**src/rtl/pc_next_sel.sv**
```systemverilog
// Registered fetch PC with an N-source priority redirect selector, stall hold and a
// one-deep pending-redirect buffer that keeps redirects arriving during a stall.
module pc_next_sel #(
    parameter int unsigned      WIDTH    = 32,
    parameter int unsigned      NSRC     = 4,
    parameter logic [WIDTH-1:0] RESET_PC = '0,
    parameter int unsigned      STEP     = 4
) (
    input  logic                  clk,
    input  logic                  rst_n,
    input  logic                  stall,
    input  logic [NSRC-1:0]       redir_valid,
    input  logic [NSRC*WIDTH-1:0] redir_addr,
    output logic [WIDTH-1:0]      pc,
    output logic                  pc_valid,
    output logic                  redir_fire,
    output logic [NSRC-1:0]       redir_src,
    output logic                  pend_valid,
    output logic                  misalign
);

    logic [WIDTH-1:0] pc_q, pc_d;
    logic             pc_valid_q, pc_valid_d;
    logic             fire_q, fire_d;
    logic [NSRC-1:0]  src_q, src_d;
    logic             mis_q, mis_d;
    logic             pend_valid_q, pend_valid_d;
    logic [WIDTH-1:0] pend_addr_q, pend_addr_d;
    logic [NSRC-1:0]  pend_src_q, pend_src_d;
    logic             pend_mis_q, pend_mis_d;

    logic             any;
    logic [NSRC-1:0]  sel_oh;
    logic [WIDTH-1:0] sel_addr;
    logic [WIDTH-1:0] sel_aligned;
    logic             sel_mis;

    // Scan from the lowest priority upward so the lowest valid index is the last to win.
    always_comb begin
        sel_oh   = '0;
        sel_addr = '0;
        for (int i = int'(NSRC) - 1; i >= 0; i--) begin
            if (redir_valid[i]) begin
                sel_oh    = '0;
                sel_oh[i] = 1'b1;
                sel_addr  = redir_addr[i*WIDTH +: WIDTH];
            end
        end
    end

    assign any         = |redir_valid;
    assign sel_aligned = {sel_addr[WIDTH-1:2], 2'b00};
    assign sel_mis     = |sel_addr[1:0];

    always_comb begin
        pc_d         = pc_q;
        pc_valid_d   = pc_valid_q;
        fire_d       = 1'b0;
        src_d        = src_q;
        mis_d        = 1'b0;
        pend_valid_d = pend_valid_q;
        pend_addr_d  = pend_addr_q;
        pend_src_d   = pend_src_q;
        pend_mis_d   = pend_mis_q;

        if (!pc_valid_q || stall) begin
            // PC holds; a redirect seen now is parked rather than lost.
            pc_valid_d = 1'b1;
            if (any) begin
                pend_valid_d = 1'b1;
                pend_addr_d  = sel_aligned;
                pend_src_d   = sel_oh;
                pend_mis_d   = sel_mis;
            end
        end else if (any) begin
            pc_d         = sel_aligned;
            fire_d       = 1'b1;
            src_d        = sel_oh;
            mis_d        = sel_mis;
            pend_valid_d = 1'b0;
        end else if (pend_valid_q) begin
            pc_d         = pend_addr_q;
            fire_d       = 1'b1;
            src_d        = pend_src_q;
            mis_d        = pend_mis_q;
            pend_valid_d = 1'b0;
        end else begin
            pc_d  = pc_q + WIDTH'(STEP);
            src_d = '0;
        end
    end

    always_ff @(posedge clk or negedge rst_n) begin
        if (!rst_n) begin
            pc_q         <= RESET_PC;
            pc_valid_q   <= 1'b0;
            fire_q       <= 1'b0;
            src_q        <= '0;
            mis_q        <= 1'b0;
            pend_valid_q <= 1'b0;
            pend_addr_q  <= '0;
            pend_src_q   <= '0;
            pend_mis_q   <= 1'b0;
        end else begin
            pc_q         <= pc_d;
            pc_valid_q   <= pc_valid_d;
            fire_q       <= fire_d;
            src_q        <= src_d;
            mis_q        <= mis_d;
            pend_valid_q <= pend_valid_d;
            pend_addr_q  <= pend_addr_d;
            pend_src_q   <= pend_src_d;
            pend_mis_q   <= pend_mis_d;
        end
    end

    assign pc         = pc_q;
    assign pc_valid   = pc_valid_q;
    assign redir_fire = fire_q;
    assign redir_src  = src_q;
    assign pend_valid = pend_valid_q;
    assign misalign   = mis_q;

endmodule

```
**config.mk**
```make
export PLATFORM = ihp-sg13g2
export DESIGN_NAME = pc_next_sel
export DESIGN_NICKNAME = d
export VERILOG_FILES = /design/src/rtl/pc_next_sel.sv
export SDC_FILE = /design/constraint.sdc
export NUM_CORES = 1
export LEC_CHECK = 0
export BUFFER_PORTS_ARGS = -buffer_cell sg13g2_buf_2
export CAP_MARGIN = 10
export CORE_MARGIN = 25
export CORE_UTILIZATION = 57
export CTS_CLUSTER_SIZE = 5
export DETAILED_ROUTE_END_ITERATION = 12
export HOLD_SLACK_MARGIN = 0.12
export PLACE_DENSITY = 0.88
export SLEW_MARGIN = 20
export SYNTH_ARGS = -nofsm -noshare
export SYNTH_HDL_FRONTEND = slang
export SYNTH_SLANG_ARGS = --single-unit
```
**constraint.sdc**
```tcl
create_clock -name clk -period 3.9 [get_ports clk]
set_input_delay 0.78 -clock clk [delete_from_list [all_inputs] [get_ports clk]]
set_output_delay 0.78 -clock clk [all_outputs]
set_load 0.02 [all_outputs]
```
==> impl_metrics.env, run 1 <==
export IMPL_drtIter0Drc=514
export IMPL_cp_required_ns=4.11
export IMPL_vias_per_cell=6.90
export IMPL_multi_input_area_sq_mm=0.00446
export IMPL_p_leak_nw=333
export IMPL_cts_made_buffers=17
export IMPL_nNetsFinal=932
export IMPL_fp_dieArea_sq_mm=0.0299
export IMPL_core_area_sq_mm=0.0148
export IMPL_status="finished with violations"
export IMPL_drive_gt1_share_pct=24.3
export IMPL_die_width_microns=173
export IMPL_path_delay_family="buffers and inverters"
export IMPL_antenna_found_initial=0
export IMPL_violations="max-fanout violations"
export IMPL_area_growth_pct=23.7
export IMPL_antenna_cells=0
export IMPL_grt_pass1_wl_mm=38.5
export IMPL_clock_path_buffers=2
export IMPL_fin_area_sq_mm=0.0107
export IMPL_grtUsageTotal_pct=11.1
export IMPL_port_buffers=172
export IMPL_place_inst=778
export IMPL_gp_congestion=0.614
export IMPL_critPathLaunchType="primary input"
export IMPL_slew_headroom_pct=81.7
export IMPL_nWellTaps=0
export IMPL_final_common_cell="buf_2"
export IMPL_hold_violations=0
export IMPL_max_cap_viol_count=0
export IMPL_num_vias=5531
export IMPL_setup_viol=0
export IMPL_post_dp_cell_area_sq_mm=0.0102
export IMPL_drv_fanout=1
export IMPL_yosys_area_top_type="dfrbpq_1"
export IMPL_wl_per_cell_microns=31.9
export IMPL_yosys_area_top_type_share_pct=41.5
export IMPL_crit_buf_inv=8
export IMPL_rsz0062_at_grt="false"
export IMPL_worstSetupEndpointType="register"
export IMPL_cp_cell_sequence="buf_2 > buf_1 > buf_1 > buf_1 > buf_1 > buf_1 > buf_1 > buf_1 > nor2b_1 > o21ai_1 > a221oi_1 > o21ai_1"
export IMPL_ctsHtreeMaxLevel=4
export IMPL_yosys_warnings=1
export IMPL_rows=32
export IMPL_fin_worst_skew_ns=0.00609
export IMPL_fin_util_pct=72.1
export IMPL_synthCells=593
export IMPL_final_cell_count_no_fill=802
export IMPL_start_util_pct=58.3
export IMPL_hpwl_mm=21.0
export IMPL_fin_crit_ns=2.31
export IMPL_fillers=662
export IMPL_syn_avg_cell_area_sq_um=14.5
export IMPL_worstSkewPairLatency_ns=0.33
export IMPL_synth_ff_type="dfrbpq_1"
export IMPL_reg2regPathDepth=6
export IMPL_gr_total_overflow=0
export IMPL_finalSetupTns_ns=0
export IMPL_io_pins=175
export IMPL_pre_cts_ws_ns=1.30
export IMPL_cts_tree="built"
export IMPL_slowest_stage="buf_1"
export IMPL_ir_drop_mv=2.45
export IMPL_fmax_mhz=433
export IMPL_finalWorstSetupSlack_ns=1.59
export IMPL_cts_setup_buffers=0
export IMPL_path_class="primary input to register"
export IMPL_critPathMaxStageDelay_ns=0.19
export IMPL_cts_sinks=73
export IMPL_wl_mm=25.5
export IMPL_cpMostUsedCell="buf_1"
export IMPL_final_cell_mix="172 x buf_2, 73 x dfrbpq_1, 70 x a21oi_1"
export IMPL_cts_hold_buf=0
export IMPL_min_path_cells=2
export IMPL_dr_pass1_iters=5
export IMPL_grt_pass1_vias=5426
export IMPL_r2r_slack_ns=2.12
export IMPL_post_cts_resized=0
export IMPL_cp_depth=12
export IMPL_path_max_fanout=8
export IMPL_ys_top_cells_by_area="dfrbpq_1 41%, a21oi_1 7.4%, o21ai_1 6.0%"
export IMPL_cts_root_buf="buf_4"
export IMPL_synth_area_sq_mm=0.00863
export IMPL_synth_seq_cells=73
export IMPL_final_seq_area_sq_mm=0.00358
export IMPL_hp_class="register to register"
export IMPL_synth_cell_type_count=32
export IMPL_ys_seq_area_share_pct=41.5
export IMPL_detail_route_antenna_nets=0
export IMPL_slew_viol_final=0
export IMPL_cts_clk_slew_worst_paths_ns=0.03
export IMPL_period_share_pct=59.2
export IMPL_p_per_area_mw_per_mm2=191
export IMPL_die_h_microns=173
export IMPL_drc_errors=0
export IMPL_worstMarginPinSlew_ns=0.459
export IMPL_cp_arrival_ns=2.52
export IMPL_grt_max_degree=17
worst paths after layout:
path | from | end
max in group asynchronous | rst_n | pend_src_q[2]$_DFFE_PN0P_
hold / removal | pend_addr_q[24]$_DFFE_PN0P_ | pend_addr_q[24]$_DFFE_PN0P_
min in group asynchronous | rst_n | pc[24]$_DFFE_PN0N_
setup / recovery | redir_valid[0] | pc[8]$_DFFE_PN0N_
hold reg to reg | pend_addr_q[24]$_DFFE_PN0P_ | pend_addr_q[24]$_DFFE_PN0P_
setup reg to reg | pc[8]$_DFFE_PN0N_ | pc[21]$_DFFE_PN0N_
synth_stat cells, types with 4 or more instances:
library cell,n
nor4_1,4
buf_2,15
mux2_1,12
nand2b_1,9
nand3b_1,18
nor2_1,35
inv_1,23
nand2_1,50
a21oi_1,70
buf_1,39
nor3_1,9
a21o_1,23
or2_1,6
nor4_2,4
and3_1,10
nand4_1,23
dfrbpq_1,73
a22oi_1,24
nand3_1,25
a221oi_1,25
and2_1,7
nor2b_1,15
o21ai_1,57
registers in the layout (all words and copies together), names as in the netlist:
name,cells
redir_fire,1
pc,30
pc_valid,1
misalign,1
pend_addr_q,30
pend_src_q,4
redir_src,4
pend_mis_q,1
pend_valid,1
report_power, final:
group / internal, mW / total [mW] / switching (mW)
clock network: 0.314 / 0.522 / 0.208
registers: 1.12 / 1.18 / 0.0627
logic: 0.144 / 0.334 / 0.189
total: 1.58 / 2.04 / 0.460
area by class of cell:
class                      count  area share, %
tie                            3          0.204
clock buffer                  17           3.67
clock inverter                 7          0.357
inverter                      23           1.17
timing repair buffer         240           19.2
sequential                    73           33.5
multi-input combinational    439           41.8
tightest hold or removal path, delay by kind of cell (launching register included):
family             cells  cell delay (ns)
AOI/OAI and AO/OA      1             0.04
DFF                    1             0.18
and+or+nand+nor        1             0.04
logic make-up (layout without fill, tap and decap cells):
group / after synthesis / after routing / synth area share, %
XOR/XNOR: 4 / 4 / 0.673
other: 2 / 3 / 0.168
multiplexers: 12 / 12 / 2.52
buffers and inverters: 79 / 287 / 6.65
AND/OR/NAND/NOR: 224 / 224 / 24.6
AO/OA/AOI/OAI: 199 / 199 / 24.0
flip-flops: 73 / 73 / 41.5
per-layer routing:
metal / global-route usage [%] / vias up / routed length [microns]
Metal1: - / 2621 / -
Metal3: 17.8 / 340 / 11600
Metal2: 27.1 / 2568 / 12100
Metal5: 0 / - / 4
Metal4: 0.613 / 2 / 1810
per-stage QoR:
step	power, mW	hold WS (ns)
after global routing	2.11	0.303
after global placement	1.50	0.273
after floorplan	1.36	0.262
after CTS	2.03	0.287
after detailed placement	1.52	0.277
final	2.04	0.287
Power figures use the tool's default switching activity.
==> run 2: changes to the inputs <==
- CORE_UTILIZATION: 57 -> 48
- PLACE_DENSITY: 0.88 -> 0.79
- clock period: 3.9 -> 2.1 ns (I/O delays scaled with it)
==> impl_metrics.env, run 2 (same netlist as run 1, synthesis figures left out) <==
export IMPL_cts_setup_buffers=0
export IMPL_post_cts_resized=0
export IMPL_grt_pass1_vias=5563
export IMPL_cp_required_ns=2.31
export IMPL_hpwl_mm=22.3
export IMPL_start_util_pct=48.9
export IMPL_cts_made_buffers=17
export IMPL_holdWs_ns=0.295
export IMPL_fp_dieArea_sq_mm=0.0339
export IMPL_final_seq_area_sq_mm=0.00358
export IMPL_fin_crit_ns=1.65
export IMPL_area_growth_pct=24.6
export IMPL_cts_root_buf="buf_4"
export IMPL_path_class="register to register"
export IMPL_dr_pass1_iters=5
export IMPL_ir_drop_mv=3.95
export IMPL_path_max_fanout=8
export IMPL_p_leak_nw=489
export IMPL_max_cap_viol_count=0
export IMPL_final_cell_count_no_fill=811
export IMPL_io_pins=175
export IMPL_post_dp_cell_area_sq_mm=0.0103
export IMPL_total_power_mw=3.78
export IMPL_cp_cell_sequence="nand4_1 > nor3_1 > buf_1 > buf_1 > nand4_1 > or4_1 > nand4_1"
export IMPL_worstSetupEndpointType="register"
export IMPL_gp_congestion=0.628
export IMPL_wl_mm=26.6
export IMPL_drtIter0Drc=371
export IMPL_finalWorstSetupSlack_ns=0.451
export IMPL_fin_util_pct=60.9
export IMPL_setup_viol=0
export IMPL_fin_area_sq_mm=0.0108
export IMPL_cpMostUsedCell="nand4_1"
export IMPL_antenna_cells=0
export IMPL_rows=35
export IMPL_fmax_mhz=607
export IMPL_die_h_microns=184
export IMPL_slew_viol_final=0
export IMPL_critPathLaunchType="register"
export IMPL_multi_input_area_sq_mm=0.00446
export IMPL_worstMarginPinSlew_ns=0.463
export IMPL_ctsHtreeMaxLevel=4
export IMPL_status="finished with violations"
export IMPL_grtUsageTotal_pct=10.5
export IMPL_nNetsFinal=941
export IMPL_worstSkewPairLatency_ns=0.34
export IMPL_violations="max-fanout violations"
export IMPL_slew_headroom_pct=81.5
export IMPL_path_delay_family="simple AND/OR/NAND/NOR gates"
export IMPL_slowest_stage="nand4_1"
export IMPL_period_share_pct=78.5
export IMPL_cp_arrival_ns=1.86
export IMPL_crit_buf_inv=2
export IMPL_clock_path_buffers=2
export IMPL_place_inst=787
export IMPL_drv_fanout=1
export IMPL_final_common_cell="buf_2"
export IMPL_finalSetupTns_ns=0
export IMPL_fillers=958
export IMPL_drc_errors=0
export IMPL_antenna_found_initial=0
export IMPL_num_vias=5475
export IMPL_rsz0062_at_grt="false"
export IMPL_gr_total_overflow=0
export IMPL_core_area_sq_mm=0.0177
export IMPL_critPathMaxStageDelay_ns=0.38
export IMPL_drive_gt1_share_pct=24.9
export IMPL_grt_max_degree=17
export IMPL_grt_pass1_wl_mm=39.6
export IMPL_wl_per_cell_microns=32.8
export IMPL_port_buffers=172
export IMPL_die_width_microns=184
export IMPL_nWellTaps=0
export IMPL_hp_class="register to register"
export IMPL_p_per_area_mw_per_mm2=352
export IMPL_cts_clk_slew_worst_paths_ns=0.03
export IMPL_hold_violations=0
export IMPL_final_cell_mix="178 x buf_2, 73 x dfrbpq_1, 70 x a21oi_1, 70 x buf_1, 57 x o21ai_1"
export IMPL_cts_tree="built"
export IMPL_pre_cts_ws_ns=0.330
export IMPL_detail_route_antenna_nets=0
export IMPL_vias_per_cell=6.75
export IMPL_fin_worst_skew_ns=0.00614
export IMPL_cts_hold_buf=0
export IMPL_cts_sinks=73
run 2: worst paths after layout:
path / slack [ns] / cells after the start / start / end
min in group asynchronous: 0.34 / 1 / rst_n / pc[25]$_DFFE_PN0N_
worst max-delay path: 0.45 / 7 / pc[3]$_DFFE_PN0N_ / pc[14]$_DFFE_PN0N_
worst max register to register: 0.45 / 7 / pc[3]$_DFFE_PN0N_ / pc[14]$_DFFE_PN0N_
worst min register to register: 0.29 / 2 / pend_src_q[2]$_DFFE_PN0P_ / pend_src_q[2]$_DFFE_PN0P_
max in group asynchronous: 1.21 / 3 / rst_n / misalign$_DFF_PN0_
worst min-delay path: 0.29 / 2 / pend_src_q[2]$_DFFE_PN0P_ / pend_src_q[2]$_DFFE_PN0P_
run 2: cell type report:
cell class / count / area share [%]
clock inverter: 7 / 0.354
inverter: 23 / 1.16
multi-input combinational: 439 / 41.5
clock buffer: 17 / 3.64
tie: 3 / 0.202
timing repair buffer: 249 / 19.9
sequential: 73 / 33.3
run 2: worst reg2reg max path, delay by kind of cell (launching register included):
kind,cells,stage delay [ns]
buffers and inverters,2,0.32
and+or+nand+nor,5,0.94
DFF,1,0.27
run 2: routing by layer:
layer	vias up	wire, microns	GRT usage, %
Metal4	4	1550	0.385
Metal3	265	13600	18.5
Metal5	-	19	0
Metal2	2556	11400	23.6
Metal1	2650	-	-
run 2: report_power, final:
part / total (mW) / internal (mW) / switching, mW
registers: 2.20 / 2.08 / 0.119
logic: 0.625 / 0.271 / 0.353
clock network: 0.962 / 0.584 / 0.378
total: 3.78 / 2.93 / 0.851
